[config.mk]
export PLATFORM = ihp-sg13g2
export DESIGN_NAME = exp_scale_lut_pipe
export DESIGN_NICKNAME = d
export VERILOG_FILES = /design/src/rtl/exp_scale_pkg.sv /design/src/rtl/exp_scale_lut_pipe_table.sv /design/src/rtl/exp_scale_lut_pipe.sv
export SDC_FILE = /design/constraint.sdc
export NUM_CORES = 1
export LEC_CHECK = 0
export BUFFER_PORTS_ARGS = -buffer_cell sg13g2_buf_2
export CAP_MARGIN = 20
export CORE_MARGIN = 30
export CORE_UTILIZATION = 35
export DETAILED_ROUTE_END_ITERATION = 8
export PLACE_DENSITY = 0.56
export SETUP_SLACK_MARGIN = 0.3
export SYNTH_ARGS = -nofsm -noshare
export SYNTH_HDL_FRONTEND = slang
export SYNTH_SLANG_ARGS = --single-unit
[constraint.sdc]
create_clock -name clk -period 5.05 [get_ports clk]
set_input_delay 0.7575 -clock clk [delete_from_list [all_inputs] [get_ports clk]]
set_output_delay 0.7575 -clock clk [all_outputs]
set_load 0.02 [all_outputs]
[src/rtl/exp_scale_pkg.sv]
// Shared widths, payload types and the shift/saturate helper for the exponent-scale lookup.
package exp_scale_pkg;

    localparam int unsigned DEF_IDX_W  = 4;
    localparam int unsigned DEF_OUT_W  = 12;
    localparam int unsigned DEF_FRAC_W = 8;
    localparam int unsigned DEF_SH_W   = 2;
    // Wide enough to hold the largest entry shifted by the largest shift amount.
    localparam int unsigned WIDE_W     = DEF_OUT_W + (2 ** DEF_SH_W) - 1;

    typedef logic [DEF_OUT_W-1:0] scale_t;
    typedef logic [DEF_SH_W-1:0]  shift_t;

    // S1 payload: looked-up entry plus the shift still to be applied.
    typedef struct packed {
        logic   valid;
        scale_t value;
        shift_t shift;
    } stage_t;

    // Shift/saturate result.
    typedef struct packed {
        logic   sat;
        scale_t value;
    } sat_res_t;

    // S2 payload: final scale word as presented downstream.
    typedef struct packed {
        logic   valid;
        logic   sat;
        scale_t value;
    } result_t;

    // Fixed-point 1.0 for a given number of fractional bits.
    function automatic scale_t unity(input int unsigned frac_w);
        return scale_t'(1) << frac_w;
    endfunction

    // Left shift with clamp to all ones when any bit escapes the scale word.
    function automatic sat_res_t sat_shl(input scale_t entry, input shift_t sh);
        logic [WIDE_W-1:0] wide;
        sat_res_t          res;
        wide      = WIDE_W'(entry) << sh;
        res.sat   = |wide[WIDE_W-1:DEF_OUT_W];
        res.value = res.sat ? {DEF_OUT_W{1'b1}} : wide[DEF_OUT_W-1:0];
        return res;
    endfunction

endpackage

[src/rtl/exp_scale_lut_pipe_table.sv]
// Programmable scale table: one write port, one combinational read port, resets to UNITY.
module exp_scale_table #(
    parameter int unsigned IDX_W  = 4,
    parameter int unsigned OUT_W  = 12,
    parameter int unsigned FRAC_W = 8
) (
    input  logic             clk,
    input  logic             rst,
    input  logic             we_i,
    input  logic [IDX_W-1:0] wr_addr_i,
    input  logic [OUT_W-1:0] wr_data_i,
    input  logic [IDX_W-1:0] rd_addr_i,
    output logic [OUT_W-1:0] rd_data_o
);

    localparam int unsigned     DEPTH = 2 ** IDX_W;
    localparam logic [OUT_W-1:0] UNITY = OUT_W'(1) << FRAC_W;

    logic [OUT_W-1:0] mem_q [DEPTH];

    // Entry storage; a read in the write cycle still sees the old value.
    always_ff @(posedge clk or posedge rst) begin
        if (rst) begin
            for (int i = 0; i < int'(DEPTH); i++) begin
                mem_q[i[IDX_W-1:0]] <= UNITY;
            end
        end else if (we_i) begin
            mem_q[wr_addr_i] <= wr_data_i;
        end
    end

    assign rd_data_o = mem_q[rd_addr_i];

endmodule

[src/rtl/exp_scale_lut_pipe.sv]
// Exponent-index to scale-factor lookup with post-lookup saturating shift,
// behind a two-stage stallable valid/ready pipeline. Widths follow the
// package defaults, which also size the internal stage payloads.
module exp_scale_lut_pipe
    import exp_scale_pkg::*;
#(
    parameter int unsigned IDX_W  = DEF_IDX_W,
    parameter int unsigned OUT_W  = DEF_OUT_W,
    parameter int unsigned FRAC_W = DEF_FRAC_W,
    parameter int unsigned SH_W   = DEF_SH_W
) (
    input  logic             clk,
    input  logic             rst,
    input  logic             cfg_we,
    input  logic [IDX_W-1:0] cfg_addr,
    input  logic [OUT_W-1:0] cfg_data,
    input  logic             in_valid,
    output logic             in_ready,
    input  logic [IDX_W-1:0] in_idx,
    input  logic [SH_W-1:0]  in_shift,
    output logic             out_valid,
    input  logic             out_ready,
    output logic [OUT_W-1:0] out_scale,
    output logic             out_sat
);

    stage_t           s1_q, s1_d;
    result_t          s2_q, s2_d;
    sat_res_t         shl_c;
    logic             s1_en_c, s2_en_c;
    logic [OUT_W-1:0] rd_data;

    exp_scale_table #(
        .IDX_W (IDX_W),
        .OUT_W (OUT_W),
        .FRAC_W(FRAC_W)
    ) u_table (
        .clk      (clk),
        .rst      (rst),
        .we_i     (cfg_we),
        .wr_addr_i(cfg_addr),
        .wr_data_i(cfg_data),
        .rd_addr_i(in_idx),
        .rd_data_o(rd_data)
    );

    // Per-stage load enables: a stage advances when empty or when its consumer advances.
    always_comb begin
        s2_en_c = ~s2_q.valid | out_ready;
        s1_en_c = ~s1_q.valid | s2_en_c;
    end

    assign in_ready = s1_en_c;

    // Next-state for both stages; stalled stages hold their contents.
    always_comb begin
        s1_d  = s1_q;
        s2_d  = s2_q;
        shl_c = sat_shl(s1_q.value, s1_q.shift);
        if (s1_en_c) begin
            s1_d.valid = in_valid;
            s1_d.value = rd_data;
            s1_d.shift = in_shift;
        end
        if (s2_en_c) begin
            s2_d.valid = s1_q.valid;
            s2_d.sat   = shl_c.sat;
            s2_d.value = shl_c.value;
        end
    end

    // Pipeline registers; reset discards anything in flight.
    always_ff @(posedge clk or posedge rst) begin
        if (rst) begin
            s1_q <= '0;
            s2_q <= '0;
        end else begin
            s1_q <= s1_d;
            s2_q <= s2_d;
        end
    end

    assign out_valid = s2_q.valid;
    assign out_scale = s2_q.value;
    assign out_sat   = s2_q.sat;

endmodule

# [Yosys cells after proc, flatten, opt, wreduce, memory -nomap -nowiden]
# Cells that the tools add are included.
[op_classes] n_lt_le_gt_ge=3 n_reduce_logical=2 n_shift=1 muxes=7 n_bitwise=6
[op_table] operator="$bwmux W192" n=1
[op_table] operator="$bmux W12 S4" n=1
[op_table] operator="$demux W12 S4" n=1
[op_table] operator="$mux W12" n=4
[op_table] operator="$shl A12 B2 Y15" n=1
[op_table] operator="$ge A5 B5 Y1 const B" n=2
[op_table] operator="$not A4 Y5" n=2
[op_table] operator="$lt A5 B1 Y1 const B" n=1
[op_table] operator="$reduce_or A3 Y1" n=1
[op_table] operator="$not A1 Y1" n=2
[op_table] operator="$or A1 B1 Y1" n=2
[op_table] operator="$logic_and A1 B1 Y1" n=1
[word_totals] output_inout_bits=15 input_bits=27 wordCells=41 register_bits=221

# [Depth between registers and ports, before layout]
# Gate-level depths: netlist (run 1).
[depth] word_depth=6 ltp_mapped=7 depth_no_buf=4

# [Cells and area by module]
# A second synthesis (run 1) with hierarchy kept.
[hier_totals] hier_cells=669 area_unflattened_um2=18745.0
[by_module_without_submodules] module="exp_scale_table" instances=1 cells_each=555 seq_area_each_um2=9405.8 area_each_um2=16141.8
[by_module_without_submodules] module="exp_scale_lut_pipe" instances=1 cells_each=114 seq_area_each_um2=1420.7 area_each_um2=2603.2

# [Least setup slack after synthesis (run 1)]
# No wires, ideal clock.
[synth_timing] path_type="input-to-output" start="input port out_ready" end="output port in_ready" path_stages=3 arrival_ps=1128 path_buffers=2 required_time_ps=4293 setup_slack_ps=3165 path_cell_list="nand3b_1 buf_4 buf_2"
[synth_between] elab_chain_len=2
[synth_lines] item="start, declared" line_no="exp_scale_lut_pipe.sv:22" rtl="input logic out_ready,"
[synth_lines] item="$or A1 B1 Y1" line_no="exp_scale_lut_pipe.sv:49" rtl="s2_en_c = ~s2_q.valid | out_ready;"
[synth_lines] item="$or A1 B1 Y1" line_no="exp_scale_lut_pipe.sv:50" rtl="s1_en_c = ~s1_q.valid | s2_en_c;"
[synth_lines] item="end, declared" line_no="exp_scale_lut_pipe.sv:18" rtl="output logic in_ready,"
# Every way passes these cells.

# [Worst setup path after layout (run 1)]
# Same ends and word-level chain as after synthesis.

==> results of run 1 <==
==> worst max path at each step <==
stage / start / to / slack [ns]
final: out_ready / in_ready / 2.83
after global routing: out_ready / in_ready / 2.81
after CTS: out_ready / in_ready / 2.84
after detailed placement: rst / u_table.mem_q[56]$_DFFE_PP1P_ / 2.70
after global placement: rst / u_table.mem_q[68]$_DFFE_PP1P_ / 2.77
after floorplan: rst / out_sat$_DFFE_PP0P_ / 0.34
==> routing by layer <==
| layer | wire length [um] | part of all wire, % |
|---|---|---|
| Metal5 | 12 | 0.032 |
| Metal4 | 724 | 1.9 |
| Metal3 | 18150 | 48 |
| Metal2 | 18960 | 50 |
==> critical path, stage by stage <==
cell and delay (ns):
sg13g2_buf_2 0.06, sg13g2_nand3b_1 0.43, sg13g2_buf_2 0.22
==> Yosys cell counts, drive strengths merged <==
cell type | n | area, sq um
dfrbpq | 221 | 10830
mux2 | 196 | 3562
buf | 80 | 948.9
nand2b | 45 | 424.6
o21ai | 38 | 344.7
inv | 33 | 181.4
mux4 | 32 | 1219
nand3 | 31 | 281.2
nor2 | 30 | 239.5
a21oi | 20 | 181.4
nand2 | 16 | 123.4
nand4 | 15 | 163.3
a22oi | 14 | 151.9
a221oi | 13 | 188.7
nor3 | 9 | 147.0
a21o | 7 | 88.91
nand3b | 4 | 50.80
nor2b | 4 | 36.29
and2 | 2 | 18.14
and3 | 2 | 25.40
nor4 | 2 | 43.55
or2 | 2 | 18.14
==> report_power, final <==
group	total [mW]	internal [mW]	switching [mW]
clock	1.39	0.888	0.497
combinational	0.563	0.331	0.232
sequential	3.03	2.88	0.152
total	4.98	4.10	0.881
==> cell families after synthesis <==
logic type / synth area share, %
mux: 24.82
flops: 56.20
simple gates: 8.156
buf+inv: 5.868
compound gates: 4.961
==> sequential cells by signal, summed over array words and instances (netlist names) <==
signal and count:
out_sat 1, out_scale 12, out_valid 1, s1_q 15
u_table.mem_q 192
==> metrics by stage <==
step | worst slack [ns] | instance area, sq um | std cells | utilization [%] | total power, mW
floorplan | 0.3436 | 19270 | 816 | - | 3.478
global placement | 2.765 | 19460 | 884 | 35.46 | 3.611
detailed placement | 2.700 | 19460 | 884 | 35.46 | 3.617
CTS | 2.844 | 20880 | 918 | 38.03 | 4.998
global route | 2.812 | 20880 | 918 | 38.03 | 5.136
finish | 2.830 | 20880 | 918 | 38.03 | 4.981
==> cell type report <==
class                      instances  area, sq um  share of cell area [%]
multi-input combinational        482         7308                   35.01
timing repair buffer             148         1149                   5.501
sequential                       221        10830                   51.86
clock buffer                      34         1412                   6.762
inverter                          33        181.4                  0.8691
==> Implementation_results.wiki, run 1 <==
{| class="wikitable"
! Metric !! Value
|-
| Hold Path Origin || out_scale[11]$_DFFE_PP0P_
|-
| Bufs on Longest Clock Path || 3
|-
| Gate Count Post-Synth || 816
|-
| DR pass1 iterations || 4
|-
| GRT Metal4 Usage || 0.1940%
|-
| Number of cells traversed by the worst register-to-register path || 5
|-
| Count of boundary I/O pins || 42
|-
| Clock root buffer master || sg13g2_buf_8
|-
| Fraction of layout cells with a size suffix above 1 || 11.00%
|-
| Maximum fanout encountered on the critical timing path || 8
|-
| Count of buffers inserted at the top-level ports || 41
|-
| Worst rel slew slack || about four fifths
|-
| Reg2Reg Launch Point || s1_q[14]$_DFFE_PP0P_
|-
| Worst hold-check path type || register to register
|-
| Number of pins with negative max-slew slack in the final report || 0
|-
| Cts bufs inserted || 33
|-
| Global-route track usage on Metal2 || 13.14%
|-
| Leading cell types in the layout, fill and taps excluded || sg13g2_dfrbpq_1 (221), sg13g2_mux2_1 (193), sg13g2_buf_1 (107)
|-
| Sequential area share after synthesis || 56.20%
|-
| Clock latency reported for the late side of the worst-skew pair || 0.30 ns
|-
| Placed wire-length estimate after detailed placement || 27400 um
|-
| Most used routing layer || Metal2
|-
| Total count of hold-check failures in the final report || 0
|-
| Post-synthesis instance area || 19270 sq um
|-
| Worst-case hold slack || 0.2934 ns
|-
| Slew @ Worst Pin || 0.5397 ns
|-
| Final setup viols || 0
|-
| Fill cell total of the finished layout || 3272
|-
| Vias per std cell || 7.077
|-
| Floorplan die width || 294.6 um
|-
| DRC errors left || 0
|-
| Y dimension of the die || 294.6 um
|-
| Die footprint || 86800 sq um
|-
| Post-route setup TNS || 0 ns
|-
| Diode insertion count for antenna repair || 0
|-
| Cts repair resizes || 0
|-
| Wire length per cell after detailed routing || between 40 and 50 um
|-
| Overall fraction of global-route tracks in use || 5.767%
|-
| Cell depth of the worst min-delay path || 2
|-
| Maximum capacitance violations || 0
|-
| Number of global-route vias before repair || about 7200
|-
| Number of nets at the end of the flow || between 900 and 1000
|-
| Setup repair after global routing missed its margin || false
|-
| Mean instance size in the synthesized netlist || 23.61 sq um
|-
| R2R Path End || s1_q[11]$_DFFE_PP0P_
|-
| Leading cell type in the layout, fill and taps excluded || sg13g2_dfrbpq_1
|-
| CP required || between 4 and 5 ns
|-
| Max-fanout violation count || 0
|-
| Post-synthesis to final-layout area growth || 8.363%
|-
| CTS tree || built
|-
| Post-synthesis register bit count || about 220
|-
| Synth cell types || 30
|-
| Crit path kind || input pin to output pin
|-
| Postcts setup bufs || 0
|-
| Clk pin slew, worst setup/hold paths || 0.03 ns
|-
| Std-Cell Core Area || about 55000 sq um
|-
| Number of core rows || between 60 and 70
|-
| Count of hold buffers inserted by post-cts repair || 0
|-
| Number of warnings issued by yosys || 1
|-
| Worst reg-to-reg setup slack || 3.39 ns
|-
| Final clock skew || 0.006487 ns
|-
| Maximum vdd ir drop || ~0.0026 V
|-
| Fraction of the cycle the final worst path needs || 43.96%
|-
| Final weighted congestion in routability-driven placement || 0.4769
|-
| Initial antenna violation count || 0
|-
| Total overflow reported by the global router || 0
|-
| Antenna violation net count after detailed routing || 0
|-
| Data arrival time at the worst-slack endpoint || roughly 1.5 ns
|-
| Max Clock Freq || 450.4 MHz
|-
| Number of nets in the synthesized netlist || about 840
|-
| Htree depth || 2
|-
| PwrDens || 238.6 nW/um^2
|-
| Startpoint types || input pin
|-
| TritonCTS Sinks || approximately 220
|-
| Tapcell Cnt || 0
|-
| Final critical path time including I/O delays and setup || roughly 2.2 ns
|-
| Iter 0 DRT Violations || roughly 310
|-
| Kind of capture point of the worst setup path || output pin
|-
| Wire length of the first global-routing pass || 56310 um
|-
| Largest net degree at the start of global routing || 9
|-
| Total number of vias || ~6500
|-
| Total wire length || 37850 um
|-
| Global routing usage on Metal3 || 10.04%
|-
| Status || complete, no violations
|-
| Starting Density || 35.09%
|-
| Min-Delay Endpoint || out_scale[11]$_DFFE_PP0P_
|-
| Leak pwr || between 2000 and 2500 nW
|}
Note: power is estimated with default switching activity, not from simulation.
==> run 2, diff against run 1 <==
--- a/config.mk
+++ b/config.mk
@@ -10,7 +10,7 @@
 export CORE_MARGIN = 30
 export CORE_UTILIZATION = 35
 export DETAILED_ROUTE_END_ITERATION = 8
-export PLACE_DENSITY = 0.56
+export PLACE_DENSITY = 0.58
 export SETUP_SLACK_MARGIN = 0.3
 export SYNTH_ARGS = -nofsm -noshare
 export SYNTH_HDL_FRONTEND = slang
==> constraint.sdc (replaced) <==
create_clock -name clk -period 2 [get_ports clk]
set_input_delay 0.3 -clock clk [delete_from_list [all_inputs] [get_ports clk]]
set_output_delay 0.3 -clock clk [all_outputs]
set_load 0.02 [all_outputs]
==> Implementation_results.wiki, run 2 (synthesis gave the netlist of run 1 again) <==
{| class="wikitable"
! Metric !! Value
|-
| Final setup viols || 0
|-
| TritonCTS Sinks || 221
|-
| GRT Metal4 Usage || less than 1%
|-
| PwrDens || 594.2 nW/um^2
|-
| Leading cell type in the layout, fill and taps excluded || sg13g2_dfrbpq_1
|-
| Final weighted congestion in routability-driven placement || around 0.47
|-
| Number of core rows || 62
|-
| Min-Delay Endpoint || s1_q[14]$_DFFE_PP0P_
|-
| Leak pwr || between 2000 and 2500 nW
|-
| Status || complete, no violations
|-
| Overall fraction of global-route tracks in use || 5.445%
|-
| Final clock skew || roughly 0.0097 ns
|-
| Routed wire length on Metal3 || 16430 um
|-
| R2R Path End || s1_q[11]$_DFFE_PP0P_
|-
| Initial antenna violation count || 0
|-
| Clk pin slew, worst setup/hold paths || ~0.030 ns
|-
| Die footprint || just under 90000 sq um
|-
| Largest register by flop count || u_table.mem_q
|-
| Global-route track usage on Metal2 || 12.95%
|-
| Post-synthesis to final-layout area growth || 9.700%
|-
| Number of pins with negative max-slew slack in the final report || 0
|-
| Postcts setup bufs || 0
|-
| Worst reg-to-reg setup slack || 0.49 ns
|-
| Kind of capture point of the worst setup path || register
|-
| Post-route setup TNS || 0 ns
|-
| Max-fanout violation count || 0
|-
| Worst rel slew slack || 80.75%
|-
| Final worst slack || 0.4948 ns
|-
| Number of flip-flops in the largest register || 192
|-
| Crit path kind || register to register
|-
| Max Clock Freq || 664.4 MHz
|-
| Data arrival time at the worst-slack endpoint || 1.67 ns
|-
| Placed wire-length estimate after detailed placement || 26710 um
|-
| Startpoint types || register
|-
| Count of buffers inserted at the top-level ports || slightly above 40
|-
| Antenna violation net count after detailed routing || 0
|-
| Total wire length || 35660 um
|-
| CTS tree || built
|-
| Iter 0 DRT Violations || 253
|-
| CP required || between 2 and 2.5 ns
|-
| Total overflow reported by the global router || 0
|-
| Starting Density || 35.09%
|-
| Pre-CTS setup slack || roughly 0.44 ns
|-
| Final critical path time including I/O delays and setup || 1.505 ns
|-
| Wl on Metal2 || 18730 um
|-
| Total number of vias || about 6500
|-
| Total count of hold-check failures in the final report || 0
|-
| Worst hold-check path type || input pin to register
|-
| Bufs on Longest Clock Path || 3
|-
| Largest net degree at the start of global routing || 9
|-
| Maximum capacitance violations || 0
|-
| Metal4 wire length || 503 um
|-
| Cts bufs inserted || 33
|-
| Wire length of the first global-routing pass || 53830 um
|-
| Vias per std cell || slightly below 7
|-
| Number of nets at the end of the flow || 968
|-
| DR pass1 iterations || 4
|-
| Reg2Reg Launch Point || s1_q[14]$_DFFE_PP0P_
|-
| Fraction of layout cells with a size suffix above 1 || 13.94%
|-
| Fraction of the cycle the final worst path needs || 75.26%
|-
| Htree depth || 2
|-
| Most used routing layer || Metal2
|-
| Clock root buffer master || sg13g2_buf_8
|-
| Slew @ Worst Pin || 0.4826 ns
|-
| Clock latency reported for the late side of the worst-skew pair || about 0.30 ns
|-
| Wire length per cell after detailed routing || 37.94 um
|-
| Fill cell total of the finished layout || roughly 3300
|-
| Std-Cell Core Area || 54900 sq um
|-
| Cell depth of the worst min-delay path || 2
|-
| Number of global-route vias before repair || a little over 7000
|-
| DRC errors left || 0
|-
| Count of hold buffers inserted by post-cts repair || 0
|-
| Hold Path Origin || in_valid
|-
| Global routing usage on Metal3 || 9.131%
|-
| Maximum vdd ir drop || 0.007076 V
|-
| Maximum fanout encountered on the critical timing path || 8
|-
| Count of boundary I/O pins || 42
|-
| Cts repair resizes || 0
|-
| Tapcell Cnt || 0
|-
| Floorplan die width || 294.6 um
|-
| Y dimension of the die || slightly below 300 um
|-
| Leading cell types in the layout, fill and taps excluded || sg13g2_dfrbpq_1 (221), sg13g2_mux2_1 (193), sg13g2_buf_1 (100)
|-
| Setup repair after global routing missed its margin || false
|-
| Number of cells traversed by the worst register-to-register path || 5
|-
| Diode insertion count for antenna repair || 0
|}
## run 2: cell types whose count changed in the layout (fill, tap and decap cells not counted), sizes merged
cell  change
buf      +22
## run 2: through the flow
stage                     instances  util (%)  hold WS [ns]  total power, mW  instance area, sq um
after floorplan                 816         -        0.2793            8.707                 19270
after global placement          906     35.93        0.2860            9.122                 19720
after detailed placement        906     35.93        0.2861            9.143                 19720
after CTS                       940     38.50        0.1292            12.62                 21130
after global routing            940     38.50        0.1267            12.97                 21130
final                           940     38.50        0.1585            12.56                 21130
## run 2: worst max-delay path, stage by stage, from the launching register on
cell	delay [ns]
sg13g2_dfrbpq_1	0.31
sg13g2_nand3b_1	0.34
sg13g2_buf_1	0.20
sg13g2_and3_1	0.19
sg13g2_a221oi_1	0.23
sg13g2_o21ai_1	0.10
## run 2: where the power goes
part	switching (mW)	internal [mW]
sequential	0.372	7.27
clock	1.23	2.24
combinational	0.598	0.844
total	2.20	10.4
## run 2: metal layers
layer	vias up	part of all wire [%]
Metal5	-	0
Metal4	0	1.4
Metal3	74	46
Metal2	3028	53
Metal1	3378	-
## run 2: worst max path at each step
stage / start / endpoint / cells past startpoint
after CTS: s1_q[14]$_DFFE_PP0P_ / s1_q[11]$_DFFE_PP0P_ / 5
after global placement: in_idx[3] / s1_q[3]$_DFFE_PP0P_ / 7
final: s1_q[14]$_DFFE_PP0P_ / s1_q[11]$_DFFE_PP0P_ / 5
after detailed placement: in_idx[3] / s1_q[4]$_DFFE_PP0P_ / 7
after global routing: s1_q[14]$_DFFE_PP0P_ / s1_q[11]$_DFFE_PP0P_ / 5
after floorplan: rst / out_sat$_DFFE_PP0P_ / 1
## run 2: area by class of cell
class,instances,area [sq um],area share [%]
multi-input cells,482,7308,34.58
inverters,33,186.9,0.8843
repair buffers,170,1401,6.628
flip-flops and latches,221,10830,51.23
clock buffers,34,1412,6.679
==> run 3, diff against run 2 <==
==> constraint.sdc (replaced) <==
create_clock -name clk -period 1.34 [get_ports clk]
set_input_delay 0.201 -clock clk [delete_from_list [all_inputs] [get_ports clk]]
set_output_delay 0.201 -clock clk [all_outputs]
set_load 0.02 [all_outputs]
==> Implementation_results.wiki, run 3 (synthesis gave the netlist of run 1 again) <==
{| class="wikitable"
! Metric !! Value
|-
| Critical Path Most Common Cell || sg13g2_buf_16
|-
| CTS tree || built
|-
| Iter 0 DRT Violations || 250
|-
| Net switching fraction of the power || 17.81%
|-
| Worst-case hold slack || 0.06157 ns
|-
| Multi-input gate area in the final layout || 7316 sq um
|-
| Leading cell types in the layout, fill and taps excluded || sg13g2_dfrbpq_1 (219), sg13g2_mux2_1 (193), sg13g2_buf_1 (111)
|-
| Wire length per cell after detailed routing || 36.92 um
|-
| Number of core rows || 62
|-
| Hold Path Origin || in_valid
|-
| Tapcell Cnt || 0
|-
| Maximum vdd ir drop || around 0.0096 V
|-
| Leading cell type in the layout, fill and taps excluded || sg13g2_dfrbpq_1
|-
| Worst reg-to-reg setup slack || 0.19 ns
|-
| Final weighted congestion in routability-driven placement || 0.4770
|-
| Crit path kind || register to output pin
|-
| Internal Power || roughly 16 mW
|-
| Max-fanout violation count || 0
|-
| Placed wire-length estimate after detailed placement || ~27000 um
|-
| Starting Density || 35.09%
|-
| Seq. cell area || around 11000 sq um
|-
| Maximum capacitance violations || 0
|-
| Status || complete, no violations
|-
| Min-Delay Endpoint || s1_q[14]$_DFFE_PP0P_
|-
| Maximum fanout encountered on the critical timing path || 2
|-
| Count of buffers inserted at the top-level ports || 41
|-
| Y dimension of the die || 294.6 um
|-
| Reported net switching power || 3.378 mW
|-
| Slew @ Worst Pin || 0.3451 ns
|-
| Die footprint || 86800 sq um
|-
| Total wire length || 36620 um
|-
| Floorplan die width || just under 300 um
|-
| Final clock skew || between 0.005 and 0.006 ns
|-
| Cell depth of the worst min-delay path || 2
|-
| Bufs on Longest Clock Path || 3
|-
| R2R Path End || s1_q[12]$_DFFE_PP0P_
|-
| Count of boundary I/O pins || 42
|-
| Std-Cell Core Area || 54900 sq um
|-
| Number of nets at the end of the flow || around 1000
|-
| Number of global-route vias before repair || 7385
|-
| CP required || 1.14 ns
|-
| Kind of capture point of the worst setup path || output pin
|-
| Final critical path time including I/O delays and setup || 1.166 ns
|-
| Largest net degree at the start of global routing || 9
|-
| Antenna violation net count after detailed routing || 0
|-
| Data arrival time at the worst-slack endpoint || between 0.9 and 1 ns
|-
| Combinational cell fraction of total power || 12.3%
|-
| Fill cell total of the finished layout || 3232
|-
| Total count of hold-check failures in the final report || 0
|-
| Critical-path cell with the highest stage delay || sg13g2_dfrbpq_2
|-
| Startpoint types || register
|-
| Cell type group with the largest total delay on the critical path || buffers and inverters
|-
| Clk pin slew, worst setup/hold paths || approximately 0.030 ns
|-
| Diode insertion count for antenna repair || 0
|-
| DRC errors left || 0
|-
| Launch point of the critical path || out_valid$_DFFE_PP0P_
|-
| Total overflow reported by the global router || 0
|-
| Max Clock Freq || 857.7 MHz
|-
| Post-synthesis to final-layout area growth || 14.48%
|-
| Final setup viols || 0
|-
| Number of cells traversed by the worst register-to-register path || 8
|-
| Fraction of layout cells with a size suffix above 1 || a little under a fifth
|-
| Worst hold-check path type || input pin to register
|-
| Number of flip-flops in the largest register || 192
|-
| Initial antenna violation count || 0
|-
| PwrDens || 860.0 nW/um^2
|-
| DR pass1 iterations || 4
|-
| Fraction of the cycle the final worst path needs || 87.01%
|-
| Overall Power || 18.97 mW
|-
| Leak pwr || 2215 nW
|-
| Overall fraction of global-route tracks in use || around 5.6%
|-
| Worst rel slew slack || 86.24%
|-
| Cells traversed along the worst timing path || nand3b_1 > buf_8 > buf_16 > buf_16 > buf_16
|-
| Wire length of the first global-routing pass || 55340 um
|-
| Cts bufs inserted || 33
|-
| Reg2Reg Launch Point || out_valid$_DFFE_PP0P_
|-
| Clock Power Share || ~28%
|-
| Setup repair after global routing missed its margin || true
|-
| Total number of vias || approximately 6700
|-
| Largest register by flop count || u_table.mem_q
|-
| Worst path bufs/invs || 4
|-
| Clock latency reported for the late side of the worst-skew pair || roughly 0.3 ns
|-
| Number of pins with negative max-slew slack in the final report || 0
|-
| Vias per std cell || 6.729
|-
| TritonCTS Sinks || 221
|-
| Htree depth || 2
|-
| Register share of total power || 60.2%
|-
| Biggest cell delay along the critical path || 0.18 ns
|-
| Clock root buffer master || sg13g2_buf_8
|}
[run 3: cell count changes in the layout (fill, tap and decap cells not counted), sizes merged]
| cell | change |
|---|---|
| buf | +52 |
[run 3: what timing repair did]
action / 4_1_cts / 5_1_grt
hold buffers: 0 / 0
resized for setup: 25 / 10
setup buffers: 12 / 4
pin swaps: 6 / 9
setup endpoints to repair: 20 / 22
[run 3: per-stage QoR]
step	TNS [ns]	instances	setup WS, ns	utilization, %	cell area [sq um]
floorplan	0	816	0.2988	-	19300
global placement	-0.009856	941	-0.009856	36.91	20260
detailed placement	-0.06266	942	-0.06266	36.92	20270
CTS	0	988	0.1407	39.97	21940
global route	0	992	0.08707	40.17	22050
finish	0	992	0.1741	40.17	22050
[run 3: metal layers]
layer	routed length, um	up-vias	track usage, %
Metal1	-	3488	-
Metal2	19310	3133	13.15
Metal3	17090	52	9.489
Metal4	204	2	0
Metal5	14	-	0
[run 3: layout make-up]
type                            instances  area share, %
Timing Repair Buffer                  222          10.43
Sequential cell                       221          49.11
Inverter                               33         0.8885
Multi-Input combinational cell        482          33.17
Clock buffer                           34          6.401
[run 3: worst max-delay path by stage]
stage               cells after the start                        endpoint
floorplan                               5  u_table.mem_q[180]$_DFFE_PP0P_
global placement                        6             s1_q[3]$_DFFE_PP0P_
detailed placement                      8             s1_q[2]$_DFFE_PP0P_
CTS                                     5                        in_ready
global route                            5                        in_ready
finish                                  5                        in_ready
[run 3: power groups by stage]
stage                     registers [mW]  clock network, mW  logic, mW
final                               11.4               5.22       2.33
after global routing                11.5               5.48       2.55
after CTS                           11.4               5.26       2.32
after detailed placement            11.5                  0       2.24
after global placement              11.5                  0       2.23
after floorplan                     11.3                  0       1.66
